--- src/rtl/exe_mem_stage.sv ---
// EX/MEM pipeline register plus the architectural NZCV status register.
// Feeds carry back to the ALU and evaluates the decode-stage condition field.
module exe_mem_stage (
    input  logic        clk,
    input  logic        rst_n,
    input  logic        ex_valid,
    input  logic [31:0] alu_res,
    input  logic [3:0]  alu_sr,
    input  logic        ex_s,
    input  logic        ex_wb_en,
    input  logic        ex_mem_r_en,
    input  logic        ex_mem_w_en,
    input  logic [3:0]  ex_dest,
    input  logic [31:0] ex_st_val,
    input  logic        freeze,
    input  logic        flush,
    input  logic [3:0]  id_cond,
    output logic        mem_valid,
    output logic        mem_wb_en,
    output logic        mem_r_en,
    output logic        mem_w_en,
    output logic [31:0] mem_alu_res,
    output logic [31:0] mem_st_val,
    output logic [3:0]  mem_dest,
    output logic [3:0]  status,
    output logic        carry_out,
    output logic        cond_pass
);

    logic        valid_q, valid_d;
    logic        wb_en_q, wb_en_d;
    logic        r_en_q, r_en_d;
    logic        w_en_q, w_en_d;
    logic [31:0] alu_res_q, alu_res_d;
    logic [31:0] st_val_q, st_val_d;
    logic [3:0]  dest_q, dest_d;
    logic [3:0]  status_q, status_d;

    always_comb begin
        valid_d   = valid_q;
        wb_en_d   = wb_en_q;
        r_en_d    = r_en_q;
        w_en_d    = w_en_q;
        alu_res_d = alu_res_q;
        st_val_d  = st_val_q;
        dest_d    = dest_q;
        status_d  = status_q;
        if (!freeze) begin
            if (flush) begin
                valid_d   = 1'b0;
                wb_en_d   = 1'b0;
                r_en_d    = 1'b0;
                w_en_d    = 1'b0;
                alu_res_d = 32'd0;
                st_val_d  = 32'd0;
                dest_d    = 4'd0;
            end else begin
                // Controls are gated so a bubble never writes back or touches memory.
                valid_d   = ex_valid;
                wb_en_d   = ex_valid & ex_wb_en;
                r_en_d    = ex_valid & ex_mem_r_en;
                w_en_d    = ex_valid & ex_mem_w_en;
                alu_res_d = alu_res;
                st_val_d  = ex_st_val;
                dest_d    = ex_dest;
                if (ex_valid && ex_s) begin
                    status_d = {alu_sr[1], alu_sr[3], alu_sr[2], alu_sr[0]};
                end
            end
        end
    end

    always_ff @(posedge clk or negedge rst_n) begin
        if (!rst_n) begin
            valid_q   <= 1'b0;
            wb_en_q   <= 1'b0;
            r_en_q    <= 1'b0;
            w_en_q    <= 1'b0;
            alu_res_q <= 32'd0;
            st_val_q  <= 32'd0;
            dest_q    <= 4'd0;
            status_q  <= 4'd0;
        end else begin
            valid_q   <= valid_d;
            wb_en_q   <= wb_en_d;
            r_en_q    <= r_en_d;
            w_en_q    <= w_en_d;
            alu_res_q <= alu_res_d;
            st_val_q  <= st_val_d;
            dest_q    <= dest_d;
            status_q  <= status_d;
        end
    end

    logic flag_n, flag_z, flag_c, flag_v;
    assign {flag_n, flag_z, flag_c, flag_v} = status_q;

    // Evaluated from the committed register only; no forwarding of in-flight flags.
    always_comb begin
        cond_pass = 1'b0;
        case (id_cond)
            4'b0000: cond_pass = flag_z;
            4'b0001: cond_pass = !flag_z;
            4'b0010: cond_pass = flag_c;
            4'b0011: cond_pass = !flag_c;
            4'b0100: cond_pass = flag_n;
            4'b0101: cond_pass = !flag_n;
            4'b0110: cond_pass = flag_v;
            4'b0111: cond_pass = !flag_v;
            4'b1000: cond_pass = flag_c & !flag_z;
            4'b1001: cond_pass = !flag_c | flag_z;
            4'b1010: cond_pass = (flag_n == flag_v);
            4'b1011: cond_pass = (flag_n != flag_v);
            4'b1100: cond_pass = !flag_z & (flag_n == flag_v);
            4'b1101: cond_pass = flag_z | (flag_n != flag_v);
            4'b1110: cond_pass = 1'b1;
            default: cond_pass = 1'b0;
        endcase
    end

    assign mem_valid   = valid_q;
    assign mem_wb_en   = wb_en_q;
    assign mem_r_en    = r_en_q;
    assign mem_w_en    = w_en_q;
    assign mem_alu_res = alu_res_q;
    assign mem_st_val  = st_val_q;
    assign mem_dest    = dest_q;
    assign status      = status_q;
    assign carry_out   = flag_c;

endmodule

--- config.mk ---
export PLATFORM = asap7
export DESIGN_NAME = exe_mem_stage
export DESIGN_NICKNAME = d
export VERILOG_FILES = /design/src/rtl/exe_mem_stage.sv
export SDC_FILE = /design/constraint.sdc
export NUM_CORES = 1
export LEC_CHECK = 0
export ABC_AREA = 1
export BUFFER_PORTS_ARGS = -buffer_cell BUFx2_ASAP7_75t_R
export CORE_MARGIN = 1
export CORE_UTILIZATION = 44
export CORNER = BC
export DETAILED_ROUTE_END_ITERATION = 8
export PLACE_DENSITY = 0.77
export SETUP_SLACK_MARGIN = 20.0
export SLEW_MARGIN = 10
export SYNTH_ARGS = -nofsm -noshare
export SYNTH_HDL_FRONTEND = slang
export SYNTH_SLANG_ARGS = --single-unit
--- constraint.sdc ---
# times in ps, capacitances in fF
create_clock -name clk -period 150 [get_ports clk]
set_input_delay 15 -clock clk [delete_from_list [all_inputs] [get_ports clk]]
set_output_delay 15 -clock clk [all_outputs]
set_load 2 [all_outputs]
==> results of run 1 <==
cells by family after synthesis:
| kind of cell | after synthesis | synth area share (%) |
|---|---|---|
| flops | 76 | 59.5 |
| xor+xnor | 2 | 0.662 |
| simple gates | 29 | 5.99 |
| buf+inv | 101 | 11.0 |
| compound gates | 87 | 22.7 |
| other cells | 1 | 0.0903 |
stage by stage:
step	cell area (sq um)	std cells	utilization [%]	setup TNS, ps	hold slack, ps
3_3_place_gp	65.2	601	61.0	-11.6	20.3
4_1_cts	77.0	744	72.0	-79.4	-23.9
6_report	84.7	848	79.2	-72.2	3.49
3_5_place_dp	65.2	601	61.0	-14.1	20.3
5_1_grt	84.7	848	79.2	-111	0.866
2_1_floorplan	51.7	371	-	0	-1.90
report_power, final:
group	internal [mW]	switching, mW	leakage, nW
combinational	0.351	0.284	28.6
sequential	0.613	0.0316	8.30
clock	0.190	0.279	1.05
total	1.15	0.594	37.9
worst paths after layout:
path | from | endpoint | cells past startpoint | slack (ps)
min | ex_s | status[0] | 3 | 3
min reg2reg | mem_st_val[3] | mem_st_val[3] | 2 | 50
max | status[3] | cond_pass | 7 | -64
min in group asynchronous | rst_n | mem_alu_res[19] | 5 | 6
max reg2reg | status[3] | status[3] | 4 | 35
max in group asynchronous | rst_n | mem_st_val[3] | 5 | 94
critical path, stage by stage (launching register included):
cell and delay, ps:
DFFASRHQNx1_ASAP7_75t_R 53, BUFx3_ASAP7_75t_R 18, XNOR2x2_ASAP7_75t_R 25, AOI21x1_ASAP7_75t_R 10, NOR2x1_ASAP7_75t_R 10, NOR3x1_ASAP7_75t_R 14, NAND2x2_ASAP7_75t_R 7, BUFx3_ASAP7_75t_R 14
cell type report:
class	count	area, sq um	area share (%)
inverters	81	3.62	4.27
clock inverters	3	0.233	0.275
clock buffers	13	1.25	1.48
multi-input cells	118	14.2	16.8
tie cells	76	3.32	3.92
repair buffers	405	31.1	36.6
flip-flops and latches	76	28.8	34.0
well taps	76	2.22	2.62
timing repair:
item	4_1_cts	5_1_grt
endpoints found under the hold margin	113	38
hold buffers	126	102
setup endpoints to repair	70	78
cloned	0	0
setup buffers	1	2
pin swaps	2	0
gates resized for setup	71	9
flip-flops by register name (all words and copies together) (netlist names):
| signal | count |
|---|---|
| mem_r_en | 1 |
| mem_dest | 4 |
| status | 4 |
| mem_wb_en | 1 |
| mem_w_en | 1 |
| mem_alu_res | 32 |
| mem_st_val | 32 |
| mem_valid | 1 |
cells in the final DEF (no fill, tap or decap), types with 2 or more instances in the layout:
cell                     count
AO21x1_ASAP7_75t_R           3
AO22x1_ASAP7_75t_R          69
BUFx2_ASAP7_75t_R          322
BUFx3_ASAP7_75t_R           90
NOR2x1_ASAP7_75t_R           9
OAI21x1_ASAP7_75t_R          3
DFFASRHQNx1_ASAP7_75t_R     76
BUFx6f_ASAP7_75t_R           3
AND3x1_ASAP7_75t_R           3
AOI21x1_ASAP7_75t_R          5
NAND2x1_ASAP7_75t_R         10
INVx1_ASAP7_75t_R           77
NAND2x2_ASAP7_75t_R          2
INVx3_ASAP7_75t_R            3
AO21x2_ASAP7_75t_R           4
BUFx8_ASAP7_75t_R            3
INVx2_ASAP7_75t_R            3
TIEHIx1_ASAP7_75t_R         76
AO32x1_ASAP7_75t_R           3
per-layer routing:
layer,wire length (um),part of all wire [%],up-vias,GRT usage [%]
M2,479,29,2630,22.2
M7,0,0,-,0
M6,1,0.060,0,0
M1,-,-,1823,-
M3,867,52,505,22.0
M5,86,5.2,2,4.71
M4,219,13,105,4.58
==> Implementation_results.wiki, run 1 <==
{| class="wikitable"
! Metric !! Value
|-
| Run status || finished, violations left
|-
| Violations in the final reports || negative setup slack
|-
| Area delta synth->final || 75.0%
|-
| Initial Util || 45.3%
|-
| Number of CTS-inserted buffers || 9
|-
| Maximum fanout along the worst path || 4
|-
| Static Leakage || 37.9 nW
|-
| Slew at the pin closest to its max-slew limit || 116 ps
|-
| H-tree lvl count || 3
|-
| Async S/R FF share, synth || 100%
|-
| Final Hold Viols || 0
|-
| Register area share after synthesis || 59.5%
|-
| Cell type contributing the most total cell area after synthesis || DFFASRHQNx1_ASAP7_75t_R
|-
| Final critical-path required period || 214 ps
|-
| Antenna-violating nets left || 0
|-
| Unrepaired setup endpoints after global routing || yes
|-
| Number of instances in the synthesized netlist || 296
|-
| Clock Tree Buf Depth || 2
|-
| Count of fill cells added during filler insertion || 412
|-
| CTS tree || built
|-
| Headroom to the max-slew limit || 63.6%
|-
| Fraction of final layout cells with drive strength greater than 1 || 56.5%
|-
| Die Width || 12.5 um
|-
| Flip-flop and latch count after synthesis || 76
|-
| Area of the core || 107 sq um
|-
| Ranking of synthesized cells by area || DFFASRHQNx1_ASAP7_75t_R, AO22x1_ASAP7_75t_R, INVx1_ASAP7_75t_R, BUFx2_ASAP7_75t_R, NAND2x1_ASAP7_75t_R
|-
| Diode insertion count for antenna repair || 0
|-
| Vias in the first global route || 4,432
|-
| Number of distinct library cell variants in the gate-level netlist after synthesis || 26
|-
| Type of element launching the critical path || flop
|-
| Post-Syn Area || 48.4 sq um
|-
| Total of max-cap violations || 0
|-
| Synthesized area per cell || 0.164 sq um
|-
| Commonest cells in the netlist || INVx1_ASAP7_75t_R, DFFASRHQNx1_ASAP7_75t_R, AO22x1_ASAP7_75t_R
|-
| Peak Freq || 4670 MHz
|-
| Initial DRC count || 136
|-
| Pwr per Cell Area || 20,600 nW/um^2
|-
| YS warnings || 1
|-
| Clock latency at the later pin of the worst-skew pair || 48 ps
|-
| Clock Sink Count || 76
|-
| Post-DR wirelength/cell || 1.95 um
|-
| Tot Pwr || 1.75 mW
|-
| Hold Path Class || input port to flop
|-
| Pins over their slew limit || 0
|-
| Setup WS pre-CTS || -14.1 ps
|-
| Worst-case clock skew || 0 ps
|-
| Root Driver || BUFx2_ASAP7_75t_R
|-
| All-Layer GR Usage || 10.8%
|-
| Die outline height || 12.5 um
|-
| Maximum vdd ir drop || 7.80 mV
|-
| Most common flop cell mapped by yosys || DFFASRHQNx1_ASAP7_75t_R
|-
| Final Routed Wirelength || 1660 um
|-
| Final worst-path cycle share || 143%
|-
| Total Die Area || 156 sq um
|-
| Post-route worst setup slack || -64.1 ps
|-
| Number of port buffers || 162
|-
| CTS clock-pin slew for the worst setup and hold paths || 26 ps
|-
| Pin count of the biggest net entering global routing || 73
|-
| Global-route wire length before repair || 2120 um
|-
| Final Wtd Congestion || 0.564
|-
| HPWL Detailed || 845 um
|-
| Final net count || 852
|-
| Most used standard cell by instance count after synthesis || INVx1_ASAP7_75t_R
|-
| CP endpoint kind || primary output
|-
| Total global routing overflow || 0
|-
| Count of pins on the block boundary || 163
|-
| First drt pass iteration count || 4
|-
| Area share of the leading cell type in the synthesized netlist || 59.5%
|-
| Per-cell via count in the routed design || 5.97
|-
| Type of the setup path with the least slack || flop to primary output
|-
| Total via count after detailed routing || 5,065
|-
| Required time of the critical path || 135 ps
|-
| Endpoint arrival time on the critical path || 199 ps
|-
| Number of rows created at floorplan || 38
|-
| Final setup fails || 5
|-
| # DRC || 0
|}
Note: power is estimated with default switching activity, not from simulation.
==> run 2, diff against run 1 <==
- SETUP_SLACK_MARGIN: 20.0 -> 30.0
==> Implementation_results.wiki, run 2 (synthesized netlist as in run 1, its figures left out) <==
{| class="wikitable"
! Metric !! Value
|-
| Run status || finished, violations left
|-
| Violations in the final reports || negative setup slack
|-
| # DRC || 0 (unchanged)
|-
| Final setup fails || 5 (unchanged)
|-
| H-tree lvl count || 3 (unchanged)
|-
| CTS clock-pin slew for the worst setup and hold paths || 26 ps (about the same)
|-
| Post-DR wirelength/cell || 1.96 um (+0.30%)
|-
| Total global routing overflow || 0 (unchanged)
|-
| Count of pins on the block boundary || 163 (unchanged)
|-
| Final net count || 852 (unchanged)
|-
| Max incr delay on CP || 53 ps (about the same)
|-
| Required time of the critical path || 135 ps (about the same)
|-
| Unrepaired setup endpoints after global routing || yes
|-
| Vias in the first global route || 4,437 (+0.11%)
|-
| Wire length the detailed router placed on M2 || 475 um (-0.84%)
|-
| Worst-case clock skew || 0 ps (unchanged)
|-
| First drt pass iteration count || 4 (unchanged)
|-
| Cell at the slowest stage of the critical path || DFFASRHQNx1_ASAP7_75t_R
|-
| Final Routed Wirelength || 1660 um (+0.30%)
|-
| Post-route cell area || 84.7 sq um (unchanged)
|-
| M4 routed wirelength || 222 um (+1.4%)
|-
| Source of the worst hold timing path || alu_sr[1]
|-
| Total Die Area || 156 sq um (unchanged)
|-
| Reg2reg path depth || 4 (unchanged)
|-
| Type of the setup path with the least slack || flop to primary output
|-
| Final Wtd Congestion || 0.564 (unchanged)
|-
| Final TNS setup || -76.4 ps (-4.22 ps)
|-
| Initial Util || 45.3% (unchanged)
|-
| Pwr per Cell Area || 20,600 nW/um^2 (about the same)
|-
| Number of CTS-inserted buffers || 9 (unchanged)
|-
| Fraction of final layout cells with drive strength greater than 1 || 56.5% (unchanged)
|-
| Total cell area at the placement stage || 65.2 sq um (unchanged)
|-
| Clock Tree Buf Depth || 2 (unchanged)
|-
| Routed length on M3 || 871 um (+0.46%)
|-
| Maximum vdd ir drop || 8.67 mV (+11%)
|-
| Worst hold slack || 4.54 ps (+1.05 ps)
|-
| Post-route worst setup slack || -64.4 ps (-0.350 ps)
|-
| Type of element launching the critical path || flop
|-
| Worst r2r dst || status[0]
|-
| Hold worst-path end || status[3]
|-
| Diode insertion count for antenna repair || 0 (unchanged)
|-
| Initial DRC count || 148 (+8.8%)
|-
| CP endpoint kind || primary output
|-
| Cells along the critical path || BUFx3 > XNOR2x2 > AOI21x1 > NOR2x1 > NOR3x1 > NAND2x2 > BUFx3
|-
| All-Layer GR Usage || 10.7% (-0.16 points)
|-
| Headroom to the max-slew limit || 67.9% (+4.3 points)
|-
| Slew at the pin closest to its max-slew limit || 103 ps (-13.7 ps)
|-
| Die Width || 12.5 um (unchanged)
|-
| Pin count of the biggest net entering global routing || 73 (unchanged)
|-
| Final critical-path required period || 214 ps (+0.350 ps)
|-
| HPWL Detailed || 845 um (unchanged)
|-
| Leading cell types in the layout, fill and taps excluded || BUFx2_ASAP7_75t_R, BUFx3_ASAP7_75t_R, INVx1_ASAP7_75t_R, DFFASRHQNx1_ASAP7_75t_R, TIEHIx1_ASAP7_75t_R
|-
| Hold Path Class || input port to flop
|-
| Global-route wire length before repair || 2090 um (-1.1%)
|-
| Root Driver || BUFx2_ASAP7_75t_R
|-
| Pins over their slew limit || 0 (unchanged)
|-
| Number of port buffers || 162 (unchanged)
|-
| Antenna-violating nets left || 0 (unchanged)
|-
| Number of rows created at floorplan || 38 (unchanged)
|-
| Area delta synth->final || 75.0% (unchanged)
|-
| Most common cell type on the critical path || BUFx3_ASAP7_75t_R
|-
| Clock latency at the later pin of the worst-skew pair || 48 ps (about the same)
|-
| Total of max-cap violations || 0 (unchanged)
|-
| Final worst-path cycle share || 143% (+0.23 points)
|-
| Peak Freq || 4660 MHz (-0.16%)
|-
| Area of the core || 107 sq um (unchanged)
|-
| CTS tree || built
|-
| R2R Setup Slk || 36 ps (about the same)
|-
| Die outline height || 12.5 um (unchanged)
|-
| Endpoint arrival time on the critical path || 199 ps (about the same)
|-
| Origin of the critical flop-to-flop path || status[0]
|-
| Most common cell after layout, fill and taps aside || BUFx2_ASAP7_75t_R
|-
| Clock Sink Count || 76 (unchanged)
|-
| Static Leakage || 37.9 nW (about the same)
|-
| Final Hold Viols || 0 (unchanged)
|-
| Per-cell via count in the routed design || 6.01 (+0.65%)
|-
| Maximum fanout along the worst path || 4 (unchanged)
|-
| Total via count after detailed routing || 5,098 (+0.65%)
|-
| Worst hold path depth || 4 (+1)
|}
run 2: cell counts in the layout (fill, tap and decap cells not counted):
No cell type changed its count.
run 2: area by class of cell:
type / count / area [sq um]
sequential: 76 / 28.8
inverter: 81 / 3.62
multi-input combinational: 118 / 14.2
tap: 76 / 2.22
timing repair buffer: 405 / 31.1
clock inverter: 3 / 0.233
clock buffer: 13 / 1.25
tie: 76 / 3.32
fill: 422 / 22.2
run 2: per-stage QoR:
step / power (mW) / setup WS (ps) / utilization (%) / instances
after global routing: 1.79 / -73.2 / 79.2 / 848
after detailed placement: 1.09 / -14.1 / 61.0 / 601
after CTS: 1.64 / -64.4 / 72.1 / 744
after global placement: 1.08 / -11.6 / 61.0 / 601
after floorplan: 0.908 / 1.01 / - / 371
final: 1.75 / -64.4 / 79.2 / 848
run 2: routing by layer:
layer | vias to the layer above | track usage, % | share of wire (%)
M6 | 0 | 0 | 0
M2 | 2646 | 21.8 | 29
M7 | - | 0 | 0
M3 | 524 | 21.7 | 52
M1 | 1823 | - | -
M5 | 0 | 4.14 | 5.5
M4 | 105 | 4.92 | 13
run 2: critical path: cells and delay by family (launching register included):
family / cells / cell delay, ps
DFF: 1 / 53
AOI/OAI and AO/OA: 1 / 10
buffers and inverters: 2 / 32
xor gates and xnor gates: 1 / 25
and+or+nand+nor: 3 / 31
run 2: what timing repair did:
| item | 4_1_cts | 5_1_grt |
|---|---|---|
| endpoints found under the hold margin | 113 | 38 |
| hold buffers | 126 | 102 |
| gates cloned | 0 | 0 |
| resized for setup | 79 | 1 |
| endpoints found under the setup margin | 78 | 78 |
| pin swaps | 2 | 0 |
| setup buffers | 1 | 2 |
run 2: how the worst max path moves through the flow:
stage / slack (ps) / cells after the start / to / from
floorplan: 1 / 6 / cond_pass / status[0]
detailed placement: -14 / 7 / cond_pass / status[3]
global route: -73 / 7 / cond_pass / status[3]
finish: -64 / 7 / cond_pass / status[3]
CTS: -64 / 7 / cond_pass / status[3]
global placement: -12 / 7 / cond_pass / status[3]
run 2: power by group:
part	internal (mW)	switching, mW
sequential	0.613	0.0318
combinational	0.350	0.284
clock	0.190	0.278
total	1.15	0.594
==> run 3, diff against run 2 <==
- BUFFER_PORTS_ARGS: -buffer_cell BUFx2_ASAP7_75t_R -> unset
- CORE_UTILIZATION: 44 -> 56
- DONT_BUFFER_PORTS: unset -> 1
==> Implementation_results.wiki, run 3 (synthesized netlist as in run 1, its figures left out) <==
{| class="wikitable"
! Metric !! Value
|-
| All-Layer GR Usage || 10.8% (+0.15 points)
|-
| Worst hold slack || -18.4 ps (-22.9 ps)
|-
| Final worst-path cycle share || 136% (-6.6 points)
|-
| Hold worst-path end || status[0]
|-
| Final Routed Wirelength || 1380 um (-17%)
|-
| Maximum vdd ir drop || 6.85 mV (-21%)
|-
| Hold Path Class || input port to flop
|-
| First drt pass iteration count || 4 (unchanged)
|-
| Final TNS setup || -1309 ps (-1233 ps)
|-
| Reg2reg path depth || 4 (unchanged)
|-
| Global-route wire length before repair || 1710 um (-18%)
|-
| Number of CTS-inserted buffers || 9 (unchanged)
|-
| Peak Freq || 4890 MHz (+4.9%)
|-
| Worst hold path depth || 2 (-2)
|-
| Area delta synth->final || 46.2%
|-
| Total Die Area || 128 sq um (-18%)
|-
| Required time of the critical path || 135 ps (about the same)
|-
| Type of element launching the critical path || flop
|-
| Count of pins on the block boundary || 163 (unchanged)
|-
| Post-DR wirelength/cell || 2.10 um (+7.4%)
|-
| Unrepaired setup endpoints after global routing || yes
|-
| Headroom to the max-slew limit || 11.1% (-57 points)
|-
| Total cell area at the placement stage || 52.8 sq um (-19%)
|-
| Per-cell via count in the routed design || 6.44 (+7.1%)
|-
| Clock latency at the later pin of the worst-skew pair || 46 ps (-2 ps)
|-
| Leading cell types in the layout, fill and taps excluded || BUFx2_ASAP7_75t_R, DFFASRHQNx1_ASAP7_75t_R, TIEHIx1_ASAP7_75t_R, INVx2_ASAP7_75t_R, AO22x1_ASAP7_75t_R
|-
| Post-route worst setup slack || -54.5 ps (+9.97 ps)
|-
| Area of the core || 84.8 sq um (-21%)
|-
| # DRC || 0 (unchanged)
|-
| Number of port buffers || 0 (-100%)
|-
| Total of max-cap violations || 0 (unchanged)
|-
| Util after Layout || 83.5% (+4.3 points)
|-
| CTS tree || built
|-
| Maximum fanout along the worst path || 5 (+1)
|-
| Number of rows created at floorplan || 34 (-11%)
|-
| Initial Util || 57.1% (+12 points)
|-
| Final critical-path required period || 204 ps (-9.97 ps)
|-
| HPWL Detailed || 720 um (-15%)
|-
| Pwr per Cell Area || 21,700 nW/um^2 (+5.2%)
|-
| Run status || finished, violations left
|-
| H-tree lvl count || 3 (unchanged)
|-
| Total via count after detailed routing || 4,237 (-17%)
|-
| Vias in the first global route || 3,501 (-21%)
|-
| Final setup fails || 69 (+64)
|-
| Source of the worst hold timing path || alu_sr[0]
|-
| Clock Sink Count || 76 (unchanged)
|-
| Antenna-violating nets left || 0 (unchanged)
|-
| CP endpoint kind || primary output
|-
| Initial DRC count || 203 (+37%)
|-
| Total global routing overflow || 0 (unchanged)
|-
| Root Driver || BUFx2_ASAP7_75t_R
|-
| Final Wtd Congestion || 0.549 (-2.6%)
|-
| Die Width || 11.3 um (-9.5%)
|-
| Pins over their slew limit || 0 (unchanged)
|-
| Worst-case clock skew || 0 ps (unchanged)
|-
| Violations in the final reports || negative hold slack, negative setup slack
|-
| Diode insertion count for antenna repair || 0 (unchanged)
|-
| Origin of the critical flop-to-flop path || status[0]
|-
| Type of the setup path with the least slack || flop to primary output
|-
| Clock Tree Buf Depth || 2 (unchanged)
|-
| Worst r2r dst || status[0]
|-
| Fraction of final layout cells with drive strength greater than 1 || 55.1% (-1.4 points)
|-
| Final Hold Viols || 51 (+51)
|-
| Post-route cell area || 70.8 sq um (-16%)
|-
| Endpoint arrival time on the critical path || 189 ps (-10 ps)
|-
| Slew at the pin closest to its max-slew limit || 285 ps (+182 ps)
|-
| Static Leakage || 28.5 nW (-25%)
|-
| Pin count of the biggest net entering global routing || 77 (+5.5%)
|-
| Tot Pwr || 1.54 mW (-12%)
|-
| Die outline height || 11.3 um (-9.5%)
|-
| Final net count || 670 (-21%)
|-
| CTS clock-pin slew for the worst setup and hold paths || 28 ps (+2 ps)
|-
| R2R Setup Slk || 34 ps (-3 ps)
|-
| Most common cell after layout, fill and taps aside || BUFx2_ASAP7_75t_R
|}
-- run 3: cell types whose count changed in the layout (fill, tap and decap cells not counted), moves of 2 or more --
cell,delta
INVx1_ASAP7_75t_R,-71
BUFx8_ASAP7_75t_R,-3
INVx5_ASAP7_75t_R,+2
BUFx2_ASAP7_75t_R,-100
BUFx3_ASAP7_75t_R,-80
INVx2_ASAP7_75t_R,+70
-- run 3: layer usage --
metal  wire length (um)  share of wire, %  track usage, %  vias up
M7                    0                 0               0        -
M6                    0                 0               0        0
M5                  121               8.7            5.86        0
M4                  187                14            4.71      131
M3                  717                52            22.1      443
M2                  356                26            21.0     2204
M1                    -                 -               -     1459
-- run 3: where the power goes --
part | switching [mW] | internal, mW
Combinational | 0.238 | 0.232
Clock | 0.285 | 0.121
Sequential | 0.0456 | 0.614
Total | 0.569 | 0.966
-- run 3: final cells by class --
| class | instances | area, sq um |
|---|---|---|
| Sequential cell | 76 | 28.8 |
| Timing Repair Buffer | 223 | 16.5 |
| Multi-Input combinational cell | 118 | 14.2 |
| Fill cell | 336 | 14.0 |
| Inverter | 81 | 4.68 |
| Tie cell | 76 | 3.32 |
| Tap cell | 68 | 1.98 |
| Clock buffer | 11 | 0.802 |
| Clock inverter | 5 | 0.437 |
-- run 3: critical path, cell delays in order, from the launching register on --
cell                     delay [ps]
DFFASRHQNx1_ASAP7_75t_R          56
BUFx3_ASAP7_75t_R                18
XNOR2x2_ASAP7_75t_R              25
AOI21x1_ASAP7_75t_R              10
NOR2x1_ASAP7_75t_R               10
NOR3x1_ASAP7_75t_R               15
NAND2x2_ASAP7_75t_R               9
-- run 3: worst max-delay path by stage --
stage | depth (start not counted) | slack, ps | from | to
CTS | 6 | -56 | status[3] | cond_pass
detailed placement | 6 | -2 | status[3] | cond_pass
finish | 6 | -54 | status[3] | cond_pass
global placement | 6 | 0.6 | status[3] | cond_pass
floorplan | 6 | 1 | status[0] | cond_pass
global route | 6 | -64 | status[3] | cond_pass
-- run 3: what timing repair did --
action,4_1_cts,5_1_grt
endpoints found under the hold margin,152,76
hold buffers,101,110
pin swaps,1,1
setup buffers,3,0
endpoints found under the setup margin,46,78
gates resized for setup,43,33
-- run 3: stage by stage --
step                      instances  setup slack, ps
after floorplan                 371             1.01
after global placement          428            0.596
after detailed placement        428            -2.06
after CTS                       548            -55.9
after global routing            658            -64.1
final                           658            -54.5
